$ cat config.mk
export PLATFORM = ihp-sg13g2
export DESIGN_NAME = ex_stage_flat
export DESIGN_NICKNAME = d
export VERILOG_FILES = /design/src/rtl/ex_stage_if.sv /design/src/rtl/ex_stage.sv /design/src/flat_wrapper.sv
export SDC_FILE = /design/constraint.sdc
export NUM_CORES = 1
export LEC_CHECK = 0
export BUFFER_PORTS_ARGS = -buffer_cell sg13g2_buf_2
export CORE_ASPECT_RATIO = 0.75
export CORE_MARGIN = 20
export CORE_UTILIZATION = 63
export DETAILED_ROUTE_END_ITERATION = 8
export HOLD_SLACK_MARGIN = 0.1
export PLACE_DENSITY = 0.91
export SLEW_MARGIN = 20
export SYNTH_ARGS = -nofsm -noshare
export SYNTH_HDL_FRONTEND = slang
export SYNTH_SLANG_ARGS = --single-unit
$ cat constraint.sdc
create_clock -name clk -period 4.5 [get_ports clk]
set_input_delay 0.9 -clock clk [delete_from_list [all_inputs] [get_ports clk]]
set_output_delay 0.9 -clock clk [all_outputs]
set_load 0.05 [all_outputs]
$ cat src/rtl/ex_stage_if.sv
// ID/EX-to-execute bundle: instruction fields from the ID/EX register and the
// registered writeback fields plus the combinational stall back to upstream.
interface ex_stage_if #(
    parameter int DATA_W = 32
);
    logic              wb_in;
    logic [1:0]        ALU_OP_in;
    logic [DATA_W-1:0] src_data_in;
    logic [DATA_W-1:0] tar_data_in;
    logic [4:0]        shamt_in;
    logic [4:0]        dst_addr_in;
    logic [5:0]        funct_ctrl_in;
    logic              stall_out;
    logic              wb_out;
    logic [4:0]        dst_addr_out;
    logic [DATA_W-1:0] result_out;

    modport master (
        output wb_in, ALU_OP_in, src_data_in, tar_data_in, shamt_in,
               dst_addr_in, funct_ctrl_in,
        input  stall_out, wb_out, dst_addr_out, result_out
    );

    modport slave (
        input  wb_in, ALU_OP_in, src_data_in, tar_data_in, shamt_in,
               dst_addr_in, funct_ctrl_in,
        output stall_out, wb_out, dst_addr_out, result_out
    );
endinterface

$ cat src/rtl/ex_stage.sv
// Execute stage: single-cycle ALU plus a 32-iteration shift-add MULTU writing HI/LO.
// All state advances on the falling edge of clk.
module ex_stage #(
    parameter int DATA_W = 32
) (
    input  logic      clk,
    input  logic      rst_n,
    ex_stage_if.slave ex
);
    localparam int CNT_W = $clog2(DATA_W);
    localparam logic [CNT_W-1:0] LAST_CNT = CNT_W'(DATA_W - 1);
    localparam logic [5:0] F_ADD = 6'h20, F_SUB = 6'h22, F_AND = 6'h24, F_OR = 6'h25,
                           F_SLT = 6'h2A, F_SLL = 6'h00, F_SRL = 6'h02, F_MULTU = 6'h19,
                           F_MFHI = 6'h10, F_MFLO = 6'h12;

    typedef enum logic {IDLE = 1'b0, MUL = 1'b1} state_e;

    state_e              state_q, state_d;
    logic [CNT_W-1:0]    cnt_q, cnt_d;
    logic [2*DATA_W-1:0] acc_q, acc_d, addend, product;
    logic [DATA_W-1:0]   mcand_q, mcand_d, mplier_q, mplier_d;
    logic [DATA_W-1:0]   hi_q, hi_d, lo_q, lo_d, res_q, res_d, alu_res;
    logic [4:0]          dst_q, dst_d;
    logic                wb_q, wb_d, done_q, done_d;
    logic                alu_ok, is_multu, issue;
    logic signed [DATA_W-1:0] src_s, tar_s;

    assign src_s    = ex.src_data_in;
    assign tar_s    = ex.tar_data_in;
    assign is_multu = (ex.ALU_OP_in == 2'b10) && (ex.funct_ctrl_in == F_MULTU);

    always_ff @(negedge clk) begin
        if (!rst_n) state_q <= IDLE;
        else        state_q <= state_d;
    end

    always_comb begin
        state_d = state_q;
        case (state_q)
            IDLE:    if (issue) state_d = MUL;
            MUL:     if (cnt_q == LAST_CNT) state_d = IDLE;
            default: state_d = IDLE;
        endcase
    end

    // done_q marks the cycle right after completion, where the still-held MULTU must not re-issue.
    always_comb begin
        issue        = (state_q == IDLE) && is_multu && !done_q;
        ex.stall_out = (state_q == MUL) || issue;
    end

    always_comb begin
        alu_res = '0;
        alu_ok  = 1'b1;
        case (ex.ALU_OP_in)
            2'b00: alu_res = ex.src_data_in + ex.tar_data_in;
            2'b01: alu_res = ex.src_data_in - ex.tar_data_in;
            2'b10: begin
                case (ex.funct_ctrl_in)
                    F_ADD:   alu_res = ex.src_data_in + ex.tar_data_in;
                    F_SUB:   alu_res = ex.src_data_in - ex.tar_data_in;
                    F_AND:   alu_res = ex.src_data_in & ex.tar_data_in;
                    F_OR:    alu_res = ex.src_data_in | ex.tar_data_in;
                    F_SLT:   alu_res = {{(DATA_W-1){1'b0}}, (src_s < tar_s)};
                    F_SLL:   alu_res = ex.tar_data_in << ex.shamt_in;
                    F_SRL:   alu_res = ex.tar_data_in >> ex.shamt_in;
                    F_MFHI:  alu_res = hi_q;
                    F_MFLO:  alu_res = lo_q;
                    default: alu_ok  = 1'b0;
                endcase
            end
            default: alu_ok = 1'b0;
        endcase
    end

    // Multiplier bit i adds the multiplicand shifted by i into the accumulator.
    assign addend  = mplier_q[0] ? ({{DATA_W{1'b0}}, mcand_q} << cnt_q) : '0;
    assign product = acc_q + addend;

    always_comb begin
        cnt_d    = cnt_q;
        acc_d    = acc_q;
        mcand_d  = mcand_q;
        mplier_d = mplier_q;
        hi_d     = hi_q;
        lo_d     = lo_q;
        done_d   = 1'b0;
        wb_d     = 1'b0;
        dst_d    = '0;
        res_d    = '0;
        if (state_q == IDLE) begin
            if (issue) begin
                mcand_d  = ex.src_data_in;
                mplier_d = ex.tar_data_in;
                acc_d    = '0;
                cnt_d    = '0;
            end else if (alu_ok) begin
                res_d = alu_res;
                dst_d = ex.dst_addr_in;
                wb_d  = ex.wb_in && (ex.dst_addr_in != 5'd0);
            end
        end else begin
            acc_d    = product;
            mplier_d = mplier_q >> 1;
            cnt_d    = cnt_q + 1'b1;
            if (cnt_q == LAST_CNT) begin
                {hi_d, lo_d} = product;
                done_d       = 1'b1;
            end
        end
    end

    always_ff @(negedge clk) begin
        if (!rst_n) begin
            cnt_q    <= '0;
            acc_q    <= '0;
            mcand_q  <= '0;
            mplier_q <= '0;
            hi_q     <= '0;
            lo_q     <= '0;
            done_q   <= 1'b0;
            wb_q     <= 1'b0;
            dst_q    <= '0;
            res_q    <= '0;
        end else begin
            cnt_q    <= cnt_d;
            acc_q    <= acc_d;
            mcand_q  <= mcand_d;
            mplier_q <= mplier_d;
            hi_q     <= hi_d;
            lo_q     <= lo_d;
            done_q   <= done_d;
            wb_q     <= wb_d;
            dst_q    <= dst_d;
            res_q    <= res_d;
        end
    end

    assign ex.wb_out       = wb_q;
    assign ex.dst_addr_out = dst_q;
    assign ex.result_out   = res_q;
endmodule

$ cat src/flat_wrapper.sv
// flat-port wrapper written by rule: the top's interface ports become plain ports
module ex_stage_flat 
#(
    parameter int DATA_W = 32
)
  (clk, rst_n, ex_wb_in, ex_ALU_OP_in, ex_src_data_in, ex_tar_data_in, ex_shamt_in, ex_dst_addr_in, ex_funct_ctrl_in, ex_stall_out, ex_wb_out, ex_dst_addr_out, ex_result_out);
  ex_stage_if #(.DATA_W(DATA_W)) ex_i ();
  input  logic clk;
  input  logic rst_n;
  input wire logic [$bits(ex_i.wb_in)-1:0] ex_wb_in;
  input wire logic [$bits(ex_i.ALU_OP_in)-1:0] ex_ALU_OP_in;
  input wire logic [$bits(ex_i.src_data_in)-1:0] ex_src_data_in;
  input wire logic [$bits(ex_i.tar_data_in)-1:0] ex_tar_data_in;
  input wire logic [$bits(ex_i.shamt_in)-1:0] ex_shamt_in;
  input wire logic [$bits(ex_i.dst_addr_in)-1:0] ex_dst_addr_in;
  input wire logic [$bits(ex_i.funct_ctrl_in)-1:0] ex_funct_ctrl_in;
  output wire logic [$bits(ex_i.stall_out)-1:0] ex_stall_out;
  output wire logic [$bits(ex_i.wb_out)-1:0] ex_wb_out;
  output wire logic [$bits(ex_i.dst_addr_out)-1:0] ex_dst_addr_out;
  output wire logic [$bits(ex_i.result_out)-1:0] ex_result_out;
  assign ex_i.wb_in = ex_wb_in;
  assign ex_i.ALU_OP_in = ex_ALU_OP_in;
  assign ex_i.src_data_in = ex_src_data_in;
  assign ex_i.tar_data_in = ex_tar_data_in;
  assign ex_i.shamt_in = ex_shamt_in;
  assign ex_i.dst_addr_in = ex_dst_addr_in;
  assign ex_i.funct_ctrl_in = ex_funct_ctrl_in;
  assign ex_stall_out = ex_i.stall_out;
  assign ex_wb_out = ex_i.wb_out;
  assign ex_dst_addr_out = ex_i.dst_addr_out;
  assign ex_result_out = ex_i.result_out;
  ex_stage #(.DATA_W(DATA_W)) u_core (.clk(clk), .rst_n(rst_n), .ex(ex_i));
endmodule
==> results of run 1 <==
[registers in the layout (all words and copies together), names as in the netlist]
name and count:
u_core.mplier_q 32, u_core.hi_q 32, u_core.mcand_q 32, u_core.done_q 1, u_core.cnt_q 5, u_core.ex.wb_out 1, u_core.acc_q 64, u_core.ex.dst_addr_out 5
u_core.state_q 1, u_core.lo_q 32, u_core.ex.result_out 32
[cell families after synthesis]
logic type,after synthesis
AND/OR/NAND/NOR,1407
AO/OA/AOI/OAI,903
buffers and inverters,581
multiplexers,258
flip-flops,237
XOR/XNOR,171
other,1
[worst paths after layout]
| check | depth (start not counted) | to |
|---|---|---|
| worst max-delay path | 22 | u_core.ex.result_out[27] |
| worst min-delay path | 2 | u_core.acc_q[62] |
| worst max register to register | 20 | u_core.acc_q[63] |
| worst min register to register | 2 | u_core.acc_q[62] |
[metal layers]
layer	global-route usage, %	share of wire [%]
Metal5	2.43	6.0
Metal4	9.10	26
Metal3	34.9	37
Metal2	50.1	32
[through the flow]
stage,instances,setup slack (ps)
finish,4652,-1580
global route,4652,-1560
CTS,4665,-1040
floorplan,3794,-1070
detailed placement,4291,-1540
global placement,4288,-1400
[cell type report]
| cell class | count | area [µm²] | share of cell area, % |
|---|---|---|---|
| flip-flops and latches | 237 | 11600 | 20.4 |
| inverters | 121 | 706 | 1.24 |
| multi-input cells | 2739 | 30000 | 52.6 |
| tie cells | 237 | 1720 | 3.02 |
| repair buffers | 1039 | 9770 | 17.2 |
| clock buffers | 42 | 1880 | 3.31 |
| clock inverters | 237 | 1290 | 2.26 |
[Yosys cell counts (all sizes together)]
cell      n
a21o     73
a21oi   348
a221oi   89
a22oi   121
and2     82
and3     31
and4      6
buf     459
dfrbpq  237
inv     122
mux2    202
mux4     56
nand2   393
nand2b   91
nand3    78
nand3b   15
nand4    34
nor2    434
nor2b    55
nor3    101
nor4     24
o21ai   272
or2      29
or3      18
or4      16
tiehi     1
xnor2   124
xor2     47
[worst min-delay path: stages, from the launching register on]
cell and delay, ps:
dfrbpq_1 180, nand2_1 40, o21ai_1 40
[power by group through the flow]
| stage | sequential, mW | combinational (mW) | clock [mW] |
|---|---|---|---|
| 3_3_place_gp | 2.91 | 0.852 | 0.226 |
| 2_1_floorplan | 2.94 | 0.505 | 0.226 |
| 4_1_cts | 2.89 | 0.967 | 2.58 |
| 5_1_grt | 2.88 | 1.17 | 2.91 |
| 6_report | 2.88 | 1.16 | 2.80 |
| 3_5_place_dp | 2.91 | 0.880 | 0.226 |
[what timing repair did]
action / 4_1_cts / 5_1_grt
setup buffers: 112 / 55
resized for setup: 111 / 156
gates cloned: 0 / 0
endpoints found under the hold margin: 0 / 0
pin swaps: 93 / 112
setup endpoints to repair: 71 / 71
==> impl_results.md, run 1 <==
* Status: finished with violations
* Failing checks: setup timing
* Core area at 70400 µm²
* Clock sink count at 237
* Final setup vio count at 58
* Most common cell after layout, fill and taps aside: buf_1
* Power Internal at 4.83 mW
* Final Util at 80.9%
* LEAKAGE at 1380 nW
* Critical path origin: ex_tar_data_in[1]
* CP max FO at 4
* Worst-margin pin slew at 672 ps
* Overall power at 6.85 mW
* Slew Viols, Final at 0
* FF-to-FF setup slack at -120 ps
* Vias in the first global route at 32700
* Setup crit end kind: flop
* Antenna diodes at 0
* Cts hold-fix bufs at 0
* Crit path cell chain: buf_16, buf_8, a22oi_1, nor3_2, o21ai_1, and3_1, a221oi_1, buf_8, a221oi_1, nor2b_1, nor3_2, a21oi_2, nor4_2, a221oi_1, or4_1, o21ai_1, a21o_1, buf_1, xnor2_1, o21ai_1, a21oi_1, nor2_1
* Routed wl Metal4 at 49.9 mm
* Yosys reg bits at 237
* Max_slew headroom at 73.2%
* Area growth from synthesis to layout at 24.8%
* Clock network power share at 40.9%
* Arrival time worst endpoint at 4020 ps
* Post-route ant nets at 0
* Clock Path Buffers at 3
* TritonCTS clock tree: built
* Sequential area share after synthesis at 25.4%
* Clk_skew at 57.9 ps
* Mapped Cells at 3558
* Metal3 Wirelength at 71.3 mm
* Cell Area, Synth at 45600 µm²
* Setup TNS at -26670 ps
* Wire length per cell at 41.8 µm
* Power share of the sequential group at 42.1%
* Critical path class: input pin to flop
* Post-synthesis xor/xnor area fraction at 5.44%
* Yosys warns at 1
* Drt first pass iters at 6
* Gp weighted congestion at 0.693
* Die height at 273 µm
* Metal2 wire length at 61.7 mm
* NumNets Final at 4736
* Antenna violations before repair at 0
* Mux contribution to synthesized area at 12.7%
* Total track usage at 23.5%
* Die X at 351 µm
* Compound-Gate Fraction of Synth Area at 20.1%
* Largest family of logic cells by synthesized area: simple AND/OR/NAND/NOR gates
* Design area at 57000 µm²
* Worst-skew pair later-pin latency at 380 ps
* PwrDens at 120 nW/µm²
* Synth area leaders: dfrbpq_1 25%, mux2_1 8.0%, nor2_1 6.9%, a21oi_1 6.8%, nand2_1 6.3%
* Final Hold Fails at 0
* DR vias at 38000
* CTS buffer count at 39
* First-pass GRT wire length at 256 mm
* Buf/Inv on CP at 4
* Hold Startpoint: u_core.acc_q[62]
* MaxCap Viol Count at 0
* CTS root buffer: buf_16
* Num ports at 124
* Port Buffers at 123
* Starting Density at 64.8%
* # fillers at 2202
* Largest net degree at the start of global routing at 9
* Net Sw Frac at 29.5%
* Library cells used by synthesis at 40
* Iter 0 DRT Violations at 6447
* H-tree lvl count at 3
* RSZ-0062 raised after global routing: yes
* Combinational power share at 17.0%
* Switching pwr at 2.02 mW
* Total grt overflow at 0
* Crit path launch type: input pin
* Post-Route WL at 195 mm
* Fraction of layout instances using a drive strength above 1 at 12.7%
* Hold/Removal Path Class: flop to flop
* Reg-to-reg critical path startpoint: u_core.cnt_q[0]
* Final HPWL DP at 114 mm
* Final worst-path setup slack at -1580 ps
* Top cell type's share of synthesized area at 25.4%
* Slowest CP cell: nor3_2
* Rows at 60
* Most frequent cells in the layout: 680 x buf_1, 383 x nand2_1, 368 x nor2_1, 344 x inv_1, 296 x a21oi_1
* Hold_ws at 293 ps
* DRC viols at 0
* Die area at 95800 µm²
* DR vias/cell at 8.17
* Mean Syn Cell Area at 12.8 µm²
* Tapcells inserted at 0
* Placed Area at 51800 µm²
* Crit path max-delay family: compound AO/OA/AOI/OAI gates
* Pins over their fanout limit at 0
* Simple-gate share of the synthesized area at 25.9%
* Worst vdd ir at 0.00656 V
* Clock transition at path regs at 40 ps
* CP required at 2450 ps
* Synth area leader: dfrbpq_1
* Critical path's largest stage delay at 320 ps
(Power assumes the default switching activity.)
==> run 2: changes to the inputs <==
clock period = 5.7 ns   (was 4.5 ns; I/O delays follow)
==> run 2 against run 1 <==
  * The flow still finishes with violations (setup timing)
  * Worst setup slack better by 540 ps
  * Clock skew is 10 ps lower
  * Power is 24% lower
  * Global-route usage is 2.8 points lower
  * Critical path type unchanged
  * Largest cell class unchanged
  * Largest power group unchanged
==> impl_results.md, run 2 (same netlist as run 1, synthesis figures left out) <==
* Status: finished with violations
* Failing checks: setup timing
* Vias in the first global route at 30500
* Largest net degree at the start of global routing at 9
* Critical path class: input pin to flop
* Clock transition at path regs at 30 ps
* Final setup vio count at 25
* Total track usage at 20.8%
* Final std cells w/o fill at 4494
* Worst-margin pin slew at 572 ps
* Gp weighted congestion at 0.683
* CTS root buffer: buf_16
* WHS Path Cells at 2
* PwrDens at 95.5 nW/µm²
* Register area at 11600 µm²
* Die area at 95800 µm²
* Arrival time worst endpoint at 4060 ps
* Port Buffers at 123
* MaxCap Viol Count at 0
* Max reg flops at 64
* Drt first pass iters at 6
* Worst vdd ir at 0.00499 V
* Num ports at 124
* Max_slew headroom at 77.2%
* Multi-input gate area in the final layout at 29600 µm²
* Clk_skew at 47.9 ps
* Tapcells inserted at 0
* DRC viols at 0
* CP required at 3020 ps
* R2R cell count at 21
* Core area at 70400 µm²
* Final Hold Fails at 0
* Most common cell after layout, fill and taps aside: buf_1
* Final worst-path setup slack at -1040 ps
* Hold/Removal Path Class: flop to flop
* Post-route ant nets at 0
* TritonCTS clock tree: built
* CP max FO at 4
* Cts hold-fix bufs at 0
* Pins over their fanout limit at 0
* Crit path launch type: input pin
* DR vias/cell at 7.46
* Antenna diodes at 0
* Die height at 273 µm
* RSZ-0062 raised after global routing: yes
* # fillers at 2715
* First-pass GRT wire length at 229 mm
* Fraction of layout instances using a drive strength above 1 at 8.26%
* NumNets Final at 4578
* Worst-skew pair later-pin latency at 350 ps
* Setup crit end kind: flop
* Post-Route WL at 159 mm
* Slew Viols, Final at 0
* Starting Density at 64.8%
* Placed Instances at 4144
* H-tree lvl count at 3
* Rows at 60
* Total grt overflow at 0
* Placed Area at 50100 µm²
* Clock sink count at 237
* Area growth from synthesis to layout at 18.8%
* Top reg by flops: u_core.acc_q
* Wire length per cell at 35.4 µm
* Antenna violations before repair at 0
* Design area at 54200 µm²
* Most frequent cells in the layout: 639 x buf_1, 419 x nor2_1, 389 x nand2_1, 351 x inv_1, 318 x a21oi_1
* LEAKAGE at 1420 nW
* CTS buffer count at 39
* Final Util at 77.0%
* DR vias at 33500
* Clock Path Buffers at 3
* Final HPWL DP at 111 mm
* Iter 0 DRT Violations at 4330
* Die X at 351 µm
==> run 2: path summary, 6_finish.rpt <==
check                                  startpoint                  endpoint  slack (ps)
worst max-delay path            ex_tar_data_in[4]  u_core.ex.result_out[28]       -1040
worst min-delay path             u_core.acc_q[62]          u_core.acc_q[62]         300
worst max register to register    u_core.cnt_q[0]           u_core.hi_q[28]        1010
worst min register to register   u_core.acc_q[62]          u_core.acc_q[62]         300
==> run 2: routing by layer <==
metal / wire length [µm] / vias up / track usage (%)
Metal5: 6030 / - / 1.31
Metal4: 28500 / 570 / 4.90
Metal3: 67900 / 4213 / 33.6
Metal2: 56600 / 14700 / 44.8
Metal1: - / 14100 / -
==> run 2: critical path: stages <==
cell and delay, ps:
buf_8 60, a22oi_1 180, nor3_2 80, o21ai_1 170
and3_1 190, a221oi_1 100, buf_2 120, a221oi_1 160
nor2b_1 100, nor3_2 300, a21oi_2 90, nor4_2 200
a221oi_1 210, or4_1 280, o21ai_1 90, a21o_1 170
a21oi_2 90, xnor2_1 120, a22oi_1 110, a21oi_1 100
==> run 2: power by group <==
group / internal, mW / switching (mW)
sequential: 2.27 / 0.00517
combinational: 0.291 / 0.488
clock: 1.19 / 0.924
==> run 2: metrics by stage <==
stage / TNS, ps / hold slack, ps / total power, mW / setup WS (ps)
5_1_grt: -15020 / 306 / 5.30 / -1080
3_5_place_dp: -16380 / 281 / 3.13 / -1270
6_report: -14360 / 298 / 5.18 / -1040
3_3_place_gp: -12870 / 279 / 3.11 / -1020
2_1_floorplan: -7810 / 262 / 2.89 / -710
4_1_cts: -9110 / 288 / 5.01 / -660
==> run 2: repair_timing <==
item | 4_1_cts | 5_1_grt
endpoints found under the setup margin | 19 | 24
gates cloned | 0 | 0
resized for setup | 38 | 27
setup buffers | 88 | 20
pin swaps | 58 | 60
==> run 2: area by class of cell <==
cell class,instances,share of cell area [%]
Clock buffer,42,3.47
Inverter,121,1.25
Clock inverter,237,2.38
Sequential cell,237,21.4
Timing Repair Buffer,881,13.7
Multi-Input combinational cell,2739,54.6
Tie cell,237,3.17
==> run 3: changes to the inputs <==
CORE_MARGIN = default   (was 20)
==> run 3 against run 2 <==
  * The run still ends with setup timing unresolved
  * Power increased by 0.94%
  * Worst hold slack got worse by 7.9 ps
  * Via count increased by 0.78%
  * Wire length grew 3.7%
  * Cell count increased by 0.16%
  * Worst setup slack worse by 130 ps
  * Critical path type unchanged
  * Critical endpoint is now u_core.ex.result_out[31]
  * Largest power group unchanged
==> impl_results.md, run 3 (same netlist as run 1, synthesis figures left out) <==
* Cts hold-fix bufs at 0
* Die X at 346 µm
* Antenna violations before repair at 0
* Slowest CP cell: a221oi_1
* DR vias at 33800
* Final std cells w/o fill at 4501
* Post-route ant nets at 0
* DRC viols at 0
* Final HPWL DP at 109 mm
* Rows at 61
* Arrival time worst endpoint at 4210 ps
* Die area at 92700 µm²
* CTS buffer count at 39
* Die height at 268 µm
* Hold_ws at 290 ps
* Post-Route WL at 165 mm
* Antenna diodes at 0
* Total track usage at 21.7%
* Tapcells inserted at 0
* Max_slew headroom at 77.4%
* H-tree lvl count at 3
* Fraction of layout instances using a drive strength above 1 at 8.86%
* Worst-skew pair later-pin latency at 390 ps
* Most frequent cells in the layout: 629 x buf_1, 417 x nor2_1, 388 x nand2_1, 349 x inv_1, 314 x a21oi_1
* Critical path origin: ex_tar_data_in[1]
* RSZ-0062 raised after global routing: yes
* PwrDens at 95.9 nW/µm²
* DR vias/cell at 7.51
* Reg-to-reg critical path startpoint: u_core.cnt_q[0]
* Starting Density at 63.8%
* Critical path class: input pin to flop
* Worst vdd ir at 0.00296 V
* Area growth from synthesis to layout at 19.4%
* Vias in the first global route at 30800
* Top reg by flops: u_core.acc_q
* Setup crit end kind: flop
* Largest net degree at the start of global routing at 9
* Clock sink count at 237
* Total grt overflow at 0
* Failing checks: setup timing
* Drt first pass iters at 5
* Final worst-path setup slack at -1170 ps
* Hold/Removal Path Class: flop to flop
* Gp weighted congestion at 0.663
* Net Sw Frac at 27.9%
* Hold Startpoint: u_core.acc_q[62]
* Most common cell after layout, fill and taps aside: buf_1
* Clock transition at path regs at 30 ps
* Crit path max-delay family: compound AO/OA/AOI/OAI gates
* Port Buffers at 123
* Core area at 71500 µm²
* Num ports at 124
* Wire length per cell at 36.6 µm
* CP required at 3030 ps
* Overall power at 5.23 mW
* First-pass GRT wire length at 232 mm
* Critical path's largest stage delay at 270 ps
* Worst-margin pin slew at 567 ps
* Slew Viols, Final at 0
* Power share of the sequential group at 43.5%
* Clock network power share at 41.2%
* Buf/Inv on CP at 7
* CTS root buffer: buf_16
* Placed Instances at 4131
* Final Hold Fails at 0
* Setup TNS at -16960 ps
* LEAKAGE at 1480 nW
* Switching pwr at 1.46 mW
* CP max FO at 5
* NumNets Final at 4585
* Iter 0 DRT Violations at 4362
* Crit path launch type: input pin
* TritonCTS clock tree: built
* MaxCap Viol Count at 0
* Combinational power share at 15.3%
* Clock Path Buffers at 3
* Power Internal at 3.77 mW
* Pins over their fanout limit at 0
* Status: finished with violations
* Max reg flops at 64
* Final setup vio count at 25
* Clk_skew at 77.9 ps
## run 3: path summary, 6_finish.rpt
check / end / slack [ps] / depth (start not counted)
worst max register to register: u_core.acc_q[63] / 890 / 21
worst max-delay path: u_core.ex.result_out[31] / -1170 / 25
worst min-delay path: u_core.acc_q[62] / 290 / 2
worst min register to register: u_core.acc_q[62] / 290 / 2
## run 3: power by group through the flow
stage,combinational (mW),sequential [mW],clock (mW)
after floorplan,0.394,2.32,0.178
after detailed placement,0.651,2.30,0.178
after global placement,0.636,2.30,0.178
final,0.799,2.28,2.15
after CTS,0.698,2.28,2.02
after global routing,0.825,2.27,2.23
## run 3: layout make-up
type                       instances  area, µm²
timing repair buffer             888       7650
clock inverter                   237       1290
tie                              237       1720
multi-input combinational       2739      29700
fill                            2782      17000
inverter                         121        679
clock buffer                      42       1880
sequential                       237      11600
## run 3: worst register-to-register path: cells and delay by family (launching register included)
kind,cells,stage delay [ps]
XOR/XNOR,1,150
multiplexers,2,390
buffers and inverters,3,910
AO/OA/AOI/OAI,6,1280
AND/OR/NAND/NOR,9,1620
flip-flops,1,330
## run 3: what timing repair did
action	CTS	global route
setup endpoints to repair	18	28
resized for setup	44	67
setup buffers	122	34
pin swaps	47	83
## run 3: through the flow
step / utilization [%] / area (µm²) / setup slack (ps)
5_1_grt: 76.2 / 54500 / -1160
3_3_place_gp: 69.9 / 50000 / -1030
6_report: 76.2 / 54500 / -1170
2_1_floorplan: - / 47700 / -710
3_5_place_dp: 69.9 / 50000 / -1250
4_1_cts: 75.9 / 54200 / -750
## run 3: routing by layer
layer	wire [µm]	global-route usage, %	up-vias
Metal3	67600	33.7	4317
Metal5	7380	1.94	-
Metal4	34100	8.07	722
Metal2	55700	44.7	14600
Metal1	-	-	14100
